<file path="config.mk">
export PLATFORM = asap7
export DESIGN_NAME = bin_to_bcd_serial_flat
export DESIGN_NICKNAME = d
export VERILOG_FILES = /design/src/rtl/bin_to_bcd_if.sv /design/src/rtl/bin_to_bcd_serial.sv /design/src/flat_wrapper.sv
export SDC_FILE = /design/constraint.sdc
export NUM_CORES = 1
export LEC_CHECK = 0
export BUFFER_PORTS_ARGS = -buffer_cell BUFx3_ASAP7_75t_R
export CORE_UTILIZATION = 60
export CORNER = TC
export CTS_BUF_LIST = BUFx4_ASAP7_75t_R
export DETAILED_ROUTE_END_ITERATION = 6
export GPL_TIMING_DRIVEN = 0
export PLACE_DENSITY = 0.82
export SLEW_MARGIN = 20
export SYNTH_ARGS = -nofsm -noshare
export SYNTH_HDL_FRONTEND = slang
export SYNTH_SLANG_ARGS = --single-unit
</file>
<file path="constraint.sdc">
# times in ps, capacitances in fF
create_clock -name clk -period 249 [get_ports clk]
set_input_delay 24.9 -clock clk [delete_from_list [all_inputs] [get_ports clk]]
set_output_delay 24.9 -clock clk [all_outputs]
set_load 5 [all_outputs]
</file>
<file path="src/rtl/bin_to_bcd_if.sv">
// Request/result bundle of the serial binary-to-BCD converter.
// The master issues start/bin_in; the slave returns busy/done/bcd_out/overflow.
interface bin_to_bcd_if #(
  parameter int BIN_WIDTH = 8,
  parameter int DIGITS    = 3
);
  logic                  start;
  logic [BIN_WIDTH-1:0]  bin_in;
  logic                  busy;
  logic                  done;
  logic [4*DIGITS-1:0]   bcd_out;
  logic                  overflow;

  modport master (
    output start, bin_in,
    input  busy, done, bcd_out, overflow
  );

  modport slave (
    input  start, bin_in,
    output busy, done, bcd_out, overflow
  );
endinterface

</file>
<file path="src/rtl/bin_to_bcd_serial.sv">
// Serial double-dabble converter: one binary bit per clock into DIGITS packed BCD digits.
// Carries out of the top digit are collected into a sticky overflow flag.
module bin_to_bcd_serial #(
  parameter int BIN_WIDTH = 8,
  parameter int DIGITS    = 3
) (
  input  logic         clk,
  input  logic         rst_n,
  bin_to_bcd_if.slave  bus
);

  localparam int CNT_W = $clog2(BIN_WIDTH + 1);
  localparam int BCD_W = 4 * DIGITS;

  typedef enum logic [0:0] {
    IDLE  = 1'b0,
    SHIFT = 1'b1
  } state_t;

  state_t               state_r;
  logic [BIN_WIDTH-1:0] shreg_r;
  logic [BCD_W-1:0]     digits_r;
  logic [CNT_W-1:0]     cnt_r;
  logic                 ovf_acc_r;
  logic                 busy_r;
  logic                 done_r;
  logic [BCD_W-1:0]     bcd_r;
  logic                 overflow_r;

  logic [BCD_W-1:0]     adj_s;
  logic [BCD_W-1:0]     next_digits_s;
  logic [BIN_WIDTH-1:0] next_shreg_s;
  logic                 carry_s;

  function automatic logic [3:0] add3(input logic [3:0] d);
    logic [3:0] r;
    if (d >= 4'd5) begin
      r = d + 4'd3;
    end else begin
      r = d;
    end
    return r;
  endfunction

  // Per-digit +3 correction ahead of the doubling shift
  always_comb begin
    adj_s = '0;
    for (int i = 0; i < DIGITS; i++) begin
      adj_s[4*i +: 4] = add3(digits_r[4*i +: 4]);
    end
  end

  // The top digit's MSB falls off the chain; any 1 there means the value needs another digit
  always_comb begin
    carry_s       = adj_s[BCD_W-1];
    next_digits_s = {adj_s[BCD_W-2:0], shreg_r[BIN_WIDTH-1]};
    next_shreg_s  = {shreg_r[BIN_WIDTH-2:0], 1'b0};
  end

  // Control FSM with registered outputs
  always_ff @(posedge clk or negedge rst_n) begin
    if (!rst_n) begin
      state_r    <= IDLE;
      shreg_r    <= '0;
      digits_r   <= '0;
      cnt_r      <= '0;
      ovf_acc_r  <= 1'b0;
      busy_r     <= 1'b0;
      done_r     <= 1'b0;
      bcd_r      <= '0;
      overflow_r <= 1'b0;
    end else begin
      case (state_r)
        IDLE: begin
          done_r <= 1'b0;
          if (bus.start) begin
            shreg_r   <= bus.bin_in;
            digits_r  <= '0;
            cnt_r     <= CNT_W'(BIN_WIDTH);
            ovf_acc_r <= 1'b0;
            busy_r    <= 1'b1;
            state_r   <= SHIFT;
          end else begin
            state_r   <= IDLE;
          end
        end
        SHIFT: begin
          digits_r  <= next_digits_s;
          shreg_r   <= next_shreg_s;
          ovf_acc_r <= ovf_acc_r | carry_s;
          cnt_r     <= cnt_r - CNT_W'(1);
          if (cnt_r == CNT_W'(1)) begin
            bcd_r      <= next_digits_s;
            overflow_r <= ovf_acc_r | carry_s;
            done_r     <= 1'b1;
            busy_r     <= 1'b0;
            state_r    <= IDLE;
          end else begin
            done_r     <= 1'b0;
            state_r    <= SHIFT;
          end
        end
        default: begin
          state_r <= IDLE;
          busy_r  <= 1'b0;
          done_r  <= 1'b0;
        end
      endcase
    end
  end

  assign bus.busy     = busy_r;
  assign bus.done     = done_r;
  assign bus.bcd_out  = bcd_r;
  assign bus.overflow = overflow_r;

endmodule

</file>
<file path="src/flat_wrapper.sv">
// flat-port wrapper written by rule: the top's interface ports become plain ports
module bin_to_bcd_serial_flat 
#(
  parameter int BIN_WIDTH = 8,
  parameter int DIGITS    = 3
)
  (clk, rst_n, bus_start, bus_bin_in, bus_busy, bus_done, bus_bcd_out, bus_overflow);
  bin_to_bcd_if #(.BIN_WIDTH(BIN_WIDTH), .DIGITS(DIGITS)) bus_i ();
  input  logic clk;
  input  logic rst_n;
  input wire logic [$bits(bus_i.start)-1:0] bus_start;
  input wire logic [$bits(bus_i.bin_in)-1:0] bus_bin_in;
  output wire logic [$bits(bus_i.busy)-1:0] bus_busy;
  output wire logic [$bits(bus_i.done)-1:0] bus_done;
  output wire logic [$bits(bus_i.bcd_out)-1:0] bus_bcd_out;
  output wire logic [$bits(bus_i.overflow)-1:0] bus_overflow;
  assign bus_i.start = bus_start;
  assign bus_i.bin_in = bus_bin_in;
  assign bus_busy = bus_i.busy;
  assign bus_done = bus_i.done;
  assign bus_bcd_out = bus_i.bcd_out;
  assign bus_overflow = bus_i.overflow;
  bin_to_bcd_serial #(.BIN_WIDTH(BIN_WIDTH), .DIGITS(DIGITS)) u_core (.clk(clk), .rst_n(rst_n), .bus(bus_i));
endmodule
</file>
# Word-level counts from Yosys, hierarchy flattened
# Cells that the tools add are included.
# op_classes
addsub	4
n_lt_le_gt_ge	3
n_eq_ne	3
n_mux	19
bitwise_logic	2
n_reduce_logical	2
# op_table
operator	count
case mux 12 bit (2 select lines)	1
2-to-1 mux 4 bit	4
case mux 8 bit (2 select lines)	1
adder 4 x 2 -> 4 bit (second input constant)	3
greater-or-equal comparator 4 x 3 -> 1 bit (second input constant)	3
2-to-1 mux 12 bit	1
2-to-1 mux 8 bit	1
case mux 1 bit (2 select lines)	4
case mux 4 bit (2 select lines)	1
2-to-1 mux 1 bit	6
== test 4 x 1 -> 1 bit (second input constant)	1
inequality test 2 bit (second input constant)	2
AND reduction 2 bit	2
subtractor 4 x 1 -> 4 bit (second input constant)	1
inverter 1 bit	1
OR 1 bit	1
# totals
register_bits	41
inputBits	11
out_inout_bits	15
word_cells	42

# Logic depth before layout (Yosys ltp)
# Gate-level depths: netlist (run 1).
# depth
ltp_word	4
mapped_depth	7

# Least setup slack after synthesis (run 1)
# OpenSTA, ideal clock, no wires.
# synth_timing
path_kind	register to register
startpoint	register u_core.cnt_r[1]
endpoint	register u_core.overflow_r (netlist: u_core.bus.overflow)
t_arrival_ps	213.2
required_ps	240.7
path_slack_ps	27.4
stages_incl_launch_ff	8
path_buffers	2
cell_sequence	DFFASRHQNx1 INVx2 OR5x1 BUFx6f INVx5 BUFx12f AND3x4 AOI21x1
# synth_via
elab_chain_len	2
# synth_lines
element	line_no	source
from (decl)	bin_to_bcd_serial.sv:23	logic [CNT_W-1:0] cnt_r;
from (signal assigned)	bin_to_bcd_serial.sv:79	cnt_r <= CNT_W'(BIN_WIDTH);
from (signal assigned)	bin_to_bcd_serial.sv:91	cnt_r <= cnt_r - CNT_W'(1);
== test 4 x 1 -> 1 bit	bin_to_bcd_serial.sv:92	if (cnt_r == CNT_W'(1)) begin
AND reduction 2 bit (no line)	-	
to (signal assigned)	bin_to_bcd_serial.sv:94	overflow_r <= ovf_acc_r | carry_s;
to (decl)	bin_to_bcd_serial.sv:28	logic overflow_r;
# Every way passes these cells.
# A chain may end at the register's enable or synchronous reset.

# Worst setup path in the final report (run 1)
# Ends and elaborated chain as after synthesis.

==> results of run 1 <==
## power by group through the flow
stage / sequential (uW) / combinational [uW] / clock [uW]
floorplan: 404 / 413 / 0
global placement: 414 / 497 / 0
detailed placement: 417 / 502 / 0
CTS: 410 / 506 / 110
global route: 417 / 526 / 115
finish: 411 / 505 / 108
## critical path, stage by stage, from the launching register on
cell         delay, ps
DFFASRHQNx1         82
INVx2               11
OR5x1               45
BUFx6f              25
INVx5               11
BUFx12f             19
AND3x4              28
AOI21x1              9
## path summary, 6_finish.rpt
kind / from / to / cells after the start
hold / removal: bus_bin_in[7] / u_core.shreg_r[7] / 4
setup reg to reg: u_core.cnt_r[1] / u_core.bus.overflow / 7
hold reg to reg: u_core.shreg_r[1] / u_core.shreg_r[2] / 1
min in group asynchronous: rst_n / u_core.digits_r[7] / 3
max in group asynchronous: rst_n / u_core.digits_r[2] / 4
setup / recovery: u_core.cnt_r[1] / u_core.bus.overflow / 7
## cell type report
type	count	area, um2	share of cell area (%)
Sequential cell	41	15.5	41.7
Multi-Input combinational cell	126	12.8	34.4
Timing Repair Buffer	28	2.39	6.41
Tie cell	41	1.79	4.81
Tap cell	52	1.52	4.07
Inverter	31	1.49	3.99
Buffer	9	0.977	2.62
Clock buffer	6	0.612	1.64
Clock inverter	2	0.131	0.352
## cells in the mapped netlist
| master | number |
|---|---|
| OAI21x1 | 4 |
| INVx5 | 2 |
| OR2x2 | 4 |
| AND3x1 | 9 |
| BUFx6f | 1 |
| OA211x2 | 13 |
| AND2x2 | 7 |
| AO32x1 | 1 |
| OA21x2 | 9 |
| AO21x1 | 23 |
| OAI22x1 | 4 |
| DFFASRHQNx1 | 41 |
| NAND2x1 | 22 |
| TIEHIx1 | 1 |
| XNOR2x2 | 3 |
| INVx2 | 1 |
| BUFx3 | 1 |
| AND3x4 | 2 |
| OR3x1 | 7 |
| BUFx4f | 1 |
| AOI21x1 | 15 |
| BUFx2 | 5 |
| NOR2x1 | 2 |
| BUFx12f | 1 |
| INVx1 | 28 |
| OR5x1 | 1 |
## cells by family (layout without fill, tap and decap cells)
| family | Yosys count | in the layout | synth area share [%] |
|---|---|---|---|
| AO/OA/AOI/OAI | 69 | 69 | 23.8 |
| AND/OR/NAND/NOR | 54 | 54 | 16.1 |
| XOR/XNOR | 3 | 3 | 1.56 |
| other | 1 | 41 | 0.142 |
| buffers and inverters | 40 | 76 | 7.98 |
| flip-flops | 41 | 41 | 50.3 |
## metal layers
| metal | GRT usage (%) | vias up | share of wire (%) |
|---|---|---|---|
| M1 | - | 800 | - |
| M2 | 17.9 | 1144 | 39 |
| M3 | 15.9 | 97 | 50 |
| M4 | 2.59 | 14 | 8.0 |
| M5 | 2.50 | 0 | 2.5 |
| M6 | 0 | 0 | 0 |
| M7 | 0 | - | 0 |
## stage by stage
| stage | power [uW] | hold slack, ps |
|---|---|---|
| floorplan | 817 | 3.74 |
| global placement | 911 | 47.5 |
| detailed placement | 919 | 47.2 |
| CTS | 1030 | 3.27 |
| global route | 1060 | 2.84 |
| finish | 1020 | 3.85 |
## cell usage in the layout (no fill, tap or decap), types with 13 or more instances in the layout
master	instances
DFFASRHQNx1	41
TIEHIx1	41
INVx1	28
BUFx3	25
AO21x1	23
NAND2x1	22
AOI21x1	15
OA211x2	13
## state kept, by name, indices dropped and copies added (netlist names)
signal	cells
u_core.state_r	1
u_core.bus.overflow	1
u_core.bus.busy	1
u_core.bus.done	1
u_core.cnt_r	4
u_core.ovf_acc_r	1
u_core.digits_r	12
u_core.shreg_r	8
u_core.bus.bcd_out	12
==> metrics.csv, run 1 <==
stage,metric,value,unit
run_status,status,"complete, no violations",
cells_and_area,design area,37.3,um2
placed_design,worst slack at placement,15.8,ps
placed_design,PortBufs,24,
critical_path,crit path kind,flop to flop,
critical_path,R2R setup slack,8,ps
critical_path,CP Launch Type,flop,
timing,setup violators final,0,
route,DRT iter0 DRCs,38,
route,routed len/inst,1.52,um
timing,unrepaired setup endpoints after global routing,false,
timing,Max Freq,4.14,GHz
clocking,# clock sinks,41,
yosys,yosys warns,1,
yosys,Post-Synthesis Cells,208,
critical_path,Worst setup EP type,flop,
timing,worst slew pin tran,106,ps
pwr,Net Sw Power,412,uW
die,Initial Util,61.7,%
timing,post-layout min period,241,ps
route,routed vias,2055,
timing,Max-slew headroom,67.0,%
pwr,sequential power share,40.1,%
pwr,Power Internal,612,uW
critical_path,Critical Path RT,299,ps
global_route,vias in the first global route,1931,
clocking,TritonCTS clock tree,done,
die,Die ar.,84.2,um2
placed_design,hpwl dp,367,um
timing,Final WS setup,7.53,ps
clocking,clk slew on worst S/H paths,24,ps
pwr,switching share of power,40.2,%
route,WL M4,41,um
clocking,clock root cell,BUFx4,
route,Remaining DRCs,0,
critical_path,CP arrival,292,ps
placed_design,placed inst area,36.2,um2
cells_and_area,Layout Nets,294,
flow_run,Max-cap violations,0,
cells_and_area,"non-filler cells, final",336,
route,M2 WL,197,um
worst_hold_path,Hold WC Path Type,input port to flop,
route,DRT Pass-1 Iters,3,
pwr,leakage power,0.0254,uW
die,DIE WIDTH,9.17,um
clocking,worst-skew pair later-pin latency,56,ps
cells_and_area,area grow syn2layout,20.7,%
global_route,largest net degree at the start of global routing,33,
placed_design,placed cells,324,
cells_and_area,Layout Utilization,74.5,%
placed_design,gp weighted congestion,0.516,
die,FP Rows,26,
clocking,cts-stage hold buffer count,4,
clocking,# Post-CTS Setup Buffers,0,
pwr,Clock Power Share,10.6,%
route,total wire length,510,um
critical_path,worst-path fanout max,10,
die,Core ar.,50.0,um2
yosys,mapped cell area,30.9,um2
cells_and_area,Fillers,271,
timing,ratio of final minimum period to clock period,97.0,%
clocking,TritonCTS Buffers,5,
pwr,Comb power frac,49.3,%
clocking,H-Tree Level Count,2,
route,number of vias per cell,6.12,
timing,Final TNS setup,0,ps
yosys,"top cells by area, synth","DFFASRHQNx1 50%, AO21x1 6.5%, NAND2x1 6.2%",
route,M3 wire len,257,um
cells_and_area,antenna fix cells,0,
global_route,first-pass GRT wire length,862,um
yosys,leading area contributor after synthesis,DFFASRHQNx1,
yosys,Post-Syn Area per Cell,0.148,um2
yosys,register area share after synthesis,50.3,%
global_route,gr usage total,7.95,%
timing,Final Max Slew Viols,0,
clocking,CTS resizes,0,
timing,final worst clock skew,3.83,ps
cells_and_area,share of post-route cells with drive strength above 1,30.3,%
clocking,clock tree buffer depth,2,
timing,Hold Fails Final Rpt,0,
die,Die Y,9.17,um
yosys,post-synth top area share,50.3,%
global_route,total gr overflow,0,
yosys,Seq cells post-synth,41,
route,"antenna viol nets, final",0,
pwr,maximum VDD drop,4550,uV
yosys,"Distinct cells, synth",26,
pwr,Cell Pwr Density,27500,nW/um2
die,io pins,26,
Note: power is estimated with default switching activity, not from simulation.
==> inputs of run 2 (changes only) <==
--- a/config.mk
+++ b/config.mk
@@ -10,7 +10,9 @@
 export CORNER = TC
 export CTS_BUF_LIST = BUFx4_ASAP7_75t_R
 export DETAILED_ROUTE_END_ITERATION = 6
+export GPL_ROUTABILITY_DRIVEN = 0
 export GPL_TIMING_DRIVEN = 0
+export HOLD_SLACK_MARGIN = 8.0
 export PLACE_DENSITY = 0.82
 export SLEW_MARGIN = 20
 export SYNTH_ARGS = -nofsm -noshare
==> metrics.csv, run 2 (synthesis results as in run 1) <==
stage,metric,value,unit,change
critical_path,CP Launch Type,flop,,unchanged
die,io pins,26,,unchanged
global_route,gr usage total,7.88,%,was 7.95%
global_route,vias in the first global route,1956,,was 1931
die,FP Rows,26,,unchanged
critical_path,Reg2Reg Launch Point,u_core.cnt_r[1],,unchanged
placed_design,PortBufs,24,,unchanged
run_status,status,"complete, no violations",,unchanged
clocking,# clock sinks,41,,unchanged
clocking,TritonCTS clock tree,done,,unchanged
cells_and_area,share of post-route cells with drive strength above 1,31.7,%,was 30.3%
route,Max Used Layer,M5,,unchanged
clocking,CTS resizes,0,,unchanged
worst_hold_path,hold depth,3,,was 4
worst_hold_path,hold path start,bus_start,,was bus_bin_in[7]
cells_and_area,"commonest cells after routing, fill and taps aside","41 x DFFASRHQNx1, 41 x TIEHIx1, 28 x INVx1",,unchanged
clocking,clock tree buffer depth,2,,unchanged
critical_path,worst-path fanout max,10,,unchanged
critical_path,crit path kind,flop to flop,,unchanged
timing,final worst clock skew,4.12,ps,was 3.83 ps
timing,Max Freq,4.14,GHz,about the same
cells_and_area,Fillers,269,,was 271
critical_path,reg2reg path depth,7,,unchanged
die,Die Y,9.17,um,unchanged
timing,unrepaired setup endpoints after global routing,false,,unchanged
timing,setup violators final,0,,unchanged
route,Remaining DRCs,0,,unchanged
timing,Final TNS setup,0,ps,unchanged
route,DRT iter0 DRCs,17,,was 38
pwr,leakage power,0.0258,uW,was 0.0254 uW
route,total wire length,513,um,was 510 um
clocking,TritonCTS Buffers,5,,unchanged
pwr,Cell Pwr Density,27200,nW/um2,was 27500 nW/um2
worst_hold_path,Hold WC Path Type,input port to flop,,unchanged
clocking,clock root cell,BUFx4,,unchanged
critical_path,CP arrival,292,ps,about the same
cells_and_area,antenna fix cells,0,,unchanged
route,routed vias,2097,,was 2055
route,DRT Pass-1 Iters,2,,was 3
cells_and_area,FF+latch area,15.5,um2,unchanged
critical_path,R2R setup slack,8,ps,about the same
critical_path,Critical Path RT,300,ps,was 299 ps
die,Core ar.,50.0,um2,unchanged
cells_and_area,Layout Nets,300,,was 294
timing,Hold Fails Final Rpt,0,,unchanged
pwr,maximum VDD drop,4570,uV,was 4550 uV
die,Initial Util,61.7,%,unchanged
critical_path,worst reg2reg path endpoint,u_core.bus.overflow,,unchanged
die,Die ar.,84.2,um2,unchanged
timing,Final WS setup,7.67,ps,was 7.53 ps
route,"antenna viol nets, final",0,,unchanged
cells_and_area,area grow syn2layout,22.1,%,was 20.7%
global_route,first-pass GRT wire length,861,um,was 862 um
route,WL M4,45,um,was 41 um
timing,post-layout min period,241,ps,about the same
clocking,clk slew on worst S/H paths,24,ps,about the same
placed_design,worst slack at placement,15.8,ps,unchanged
clocking,H-Tree Level Count,2,,unchanged
flow_run,Max-cap violations,0,,unchanged
timing,Final Max Slew Viols,0,,unchanged
worst_hold_path,Hold Path End,u_core.shreg_r[1],,was u_core.shreg_r[7]
route,M2 WL,195,um,was 197 um
global_route,largest net degree at the start of global routing,42,,was 33
global_route,total gr overflow,0,,unchanged
cells_and_area,multi-input logic area,12.8,um2,unchanged
die,DIE WIDTH,9.17,um,unchanged
placed_design,hpwl dp,367,um,unchanged
timing,Max-slew headroom,42.3,%,was 67.0%
route,number of vias per cell,6.13,,was 6.12
timing,worst slew pin tran,185,ps,was 106 ps
critical_path,Worst setup EP type,flop,,unchanged
route,M3 wire len,260,um,was 257 um
route,routed len/inst,1.50,um,was 1.52 um
clocking,worst-skew pair later-pin latency,57,ps,was 56 ps
timing,ratio of final minimum period to clock period,96.9,%,was 97.0%
==> run 2: timing repair <==
item,in CTS,in global routing
setup buffers,0,0
hold endpoints to repair,49,0
hold buffers,10,0
endpoints found under the setup margin,0,0
==> run 2: stage by stage <==
stage               power [uW]  hold WS, ps  utilization [%]  instance area (um2)  cells
finish                    1030         8.82             75.4                 37.7    342
global route              1060         8.56             75.4                 37.7    342
CTS                       1030         8.97             75.4                 37.7    342
detailed placement         919         47.2             72.4                 36.2    324
global placement           911         47.5             72.4                 36.2    324
floorplan                  817         3.74                -                 32.6    248
==> run 2: worst max path at each step <==
stage,endpoint,depth (start not counted),from
CTS,u_core.bus.overflow,7,u_core.cnt_r[1]
floorplan,u_core.bus.overflow,7,u_core.cnt_r[1]
detailed placement,u_core.bus.overflow,7,u_core.cnt_r[1]
global route,u_core.bus.overflow,7,u_core.cnt_r[1]
global placement,u_core.bus.overflow,7,u_core.cnt_r[1]
finish,u_core.bus.overflow,7,u_core.cnt_r[1]
==> run 2: layout make-up <==
type	count	share of cell area (%)
sequential	41	41.2
multi-input combinational	126	34.0
timing repair buffer	34	7.50
tie	41	4.75
tap	52	4.02
inverter	31	3.94
buffer	9	2.59
clock buffer	6	1.62
clock inverter	2	0.348
==> run 2: worst max-delay path: stages, from the launching register on <==
cell         delay [ps]
DFFASRHQNx1          82
INVx2                11
OR5x1                45
BUFx6f               25
INVx5                11
BUFx12f              19
AND3x4               27
AOI21x1               9
==> run 2: where the power goes <==
group          switching [uW]  leakage, uW  internal (uW)  total, uW
Sequential               92.8      0.00711            318        411
Clock                    62.7     0.000844           46.1        109
Combinational             257       0.0178            249        506
Total                     413       0.0258            613       1030
==> run 2: per-layer routing <==
metal / vias to the layer above / track usage, %
M1: 812 / -
M2: 1159 / 17.7
M3: 112 / 15.7
M4: 14 / 2.63
M5: 0 / 2.50
M6: 0 / 0
M7: - / 0
==> inputs of run 3 (changes only) <==
--- a/config.mk
+++ b/config.mk
@@ -6,14 +6,14 @@
 export NUM_CORES = 1
 export LEC_CHECK = 0
 export BUFFER_PORTS_ARGS = -buffer_cell BUFx3_ASAP7_75t_R
-export CORE_UTILIZATION = 60
+export CORE_UTILIZATION = 40
 export CORNER = TC
 export CTS_BUF_LIST = BUFx4_ASAP7_75t_R
 export DETAILED_ROUTE_END_ITERATION = 6
 export GPL_ROUTABILITY_DRIVEN = 0
 export GPL_TIMING_DRIVEN = 0
 export HOLD_SLACK_MARGIN = 8.0
-export PLACE_DENSITY = 0.82
+export PLACE_DENSITY = 0.59
 export SLEW_MARGIN = 20
 export SYNTH_ARGS = -nofsm -noshare
 export SYNTH_HDL_FRONTEND = slang
==> metrics.csv, run 3 (synthesis results as in run 1) <==
stage,metric,value,unit,change
run_status,status,"complete, no violations",,unchanged
worst_hold_path,hold path start,bus_start,,unchanged
critical_path,buffers and inverters on the worst path,4,,unchanged
timing,ratio of final minimum period to clock period,95.1,%,was 96.9%
cells_and_area,Layout Nets,300,,unchanged
worst_hold_path,Hold Path End,u_core.shreg_r[1],,unchanged
critical_path,reg2reg path depth,7,,unchanged
cells_and_area,area grow syn2layout,22.7,%,was 22.1%
critical_path,CP Launch Type,flop,,unchanged
cells_and_area,share of post-route cells with drive strength above 1,31.3,%,was 31.7%
critical_path,crit path kind,flop to flop,,unchanged
route,M2 WL,231,um,was 195 um
worst_hold_path,Hold WC Path Type,input port to flop,,unchanged
clocking,# Post-CTS Setup Buffers,0,,unchanged
route,number of vias per cell,5.82,,was 6.13
critical_path,CP cell instances,INVx2 > OR5x1 > BUFx6f > INVx5 > BUFx12f > AND3x4 > AOI21x1,,unchanged
critical_path,"CP delay by family, top",flip-flops,,unchanged
route,routed vias,2050,,was 2097
clocking,clock root cell,BUFx4,,unchanged
timing,post-layout min period,237,ps,was 241 ps
timing,unrepaired setup endpoints after global routing,false,,unchanged
global_route,total gr overflow,0,,unchanged
die,DIE WIDTH,10.8,um,was 9.17 um
pwr,Cell Pwr Density,26700,nW/um2,was 27200 nW/um2
timing,final worst clock skew,2.94,ps,was 4.12 ps
route,total wire length,528,um,was 513 um
pwr,leakage power,0.0256,uW,was 0.0258 uW
pwr,maximum VDD drop,6400,uV,was 4570 uV
route,M3 wire len,249,um,was 260 um
clocking,H-Tree Level Count,2,,unchanged
critical_path,R2R setup slack,12,ps,was 8 ps
die,Die Y,10.8,um,was 9.17 um
route,routed len/inst,1.50,um,unchanged
route,Remaining DRCs,0,,unchanged
timing,Max-slew headroom,41.1,%,was 42.3%
timing,Final TNS setup,0,ps,unchanged
die,io pins,26,,unchanged
critical_path,Critical Path RT,300,ps,about the same
worst_hold_path,hold depth,3,,unchanged
global_route,first-pass GRT wire length,923,um,was 861 um
route,"antenna viol nets, final",0,,unchanged
route,DRT Pass-1 Iters,3,,was 2
global_route,vias in the first global route,1929,,was 1956
timing,Final Max Slew Viols,0,,unchanged
clocking,TritonCTS clock tree,done,,unchanged
clocking,clock tree buffer depth,2,,unchanged
critical_path,worst-path fanout max,10,,unchanged
clocking,cts-stage hold buffer count,10,,unchanged
timing,Max Freq,4.22,GHz,was 4.14 GHz
critical_path,"Largest stage delay, worst path",80,ps,was 82 ps
critical_path,worst reg2reg path endpoint,u_core.bus.overflow,,unchanged
critical_path,Worst setup EP type,flop,,unchanged
clocking,TritonCTS Buffers,5,,unchanged
die,FP Rows,32,,was 26
timing,Min Hold Slack,9.93,ps,was 8.82 ps
global_route,largest net degree at the start of global routing,42,,unchanged
cells_and_area,antenna fix cells,0,,unchanged
clocking,# clock sinks,41,,unchanged
critical_path,CP arrival,288,ps,was 292 ps
timing,setup violators final,0,,unchanged
die,Die ar.,116,um2,was 84.2 um2
timing,Hold Fails Final Rpt,0,,unchanged
clocking,clk slew on worst S/H paths,22,ps,was 24 ps
route,DRT iter0 DRCs,51,,was 17
die,Core ar.,75.6,um2,was 50.0 um2
placed_design,PortBufs,24,,unchanged
clocking,worst-skew pair later-pin latency,55,ps,was 57 ps
cells_and_area,"commonest cells after routing, fill and taps aside","41 x DFFASRHQNx1, 41 x TIEHIx1, 28 x INVx1",,unchanged
clocking,CTS resizes,0,,unchanged
placed_design,hpwl dp,373,um,was 367 um
timing,worst slew pin tran,188,ps,was 185 ps
global_route,gr usage total,6.25,%,was 7.88%
flow_run,Max-cap violations,0,,unchanged
cells_and_area,Layout Utilization,50.1,%,was 75.4%
die,Initial Util,40.9,%,was 61.7%
critical_path,crit path max-delay cell type,DFFASRHQNx1,,unchanged
critical_path,Reg2Reg Launch Point,u_core.cnt_r[1],,unchanged
route,WL M4,34,um,was 45 um
## run 3: worst max path at each step
stage	start	end	slack (ps)	depth (start not counted)
4_1_cts	u_core.cnt_r[0]	u_core.bus.overflow	13	6
3_3_place_gp	u_core.cnt_r[1]	u_core.bus.overflow	17	7
6_report	u_core.cnt_r[1]	u_core.bus.overflow	12	7
2_1_floorplan	u_core.cnt_r[1]	u_core.bus.overflow	27	7
3_5_place_dp	u_core.cnt_r[1]	u_core.bus.overflow	17	7
5_1_grt	u_core.cnt_r[1]	u_core.bus.overflow	5	7
## run 3: cell type report
| type | instances | area [um2] |
|---|---|---|
| plain buffers | 9 | 0.977 |
| clock buffers | 5 | 0.510 |
| clock inverters | 1 | 0.0583 |
| fillers | 428 | 37.7 |
| inverters | 31 | 1.49 |
| multi-input cells | 126 | 12.8 |
| flip-flops and latches | 41 | 15.5 |
| well taps | 64 | 1.87 |
| tie cells | 41 | 1.79 |
| repair buffers | 34 | 2.83 |
## run 3: per-stage QoR
step	setup slack (ps)	area [um2]	cells	power, uW
2_1_floorplan	27.4	32.6	248	817
3_3_place_gp	16.7	36.6	336	916
3_5_place_dp	16.8	36.6	336	919
4_1_cts	13.5	37.9	352	1020
5_1_grt	5.10	37.9	352	1060
6_report	12.2	37.9	352	1010
## run 3: where the power goes
part | total [uW] | internal, uW | switching (uW)
combinational | 504 | 249 | 255
sequential | 409 | 318 | 91.0
clock | 99.1 | 37.7 | 61.4
## run 3: layer usage
metal / GRT usage (%) / up-vias / share of wire [%]
M7: 0 / - / 0
M5: 1.74 / 0 / 2.3
M6: 0 / 0 / 0
M1: - / 810 / -
M3: 11.6 / 60 / 47
M4: 2.28 / 13 / 6.4
M2: 15.1 / 1167 / 44
## run 3: worst register-to-register path: cells and delay by family (launching register included)
kind / cells / stage delay, ps
buffers and inverters: 4 / 69
DFF: 1 / 80
AOI/OAI and AO/OA: 1 / 9
and+or+nand+nor: 2 / 75
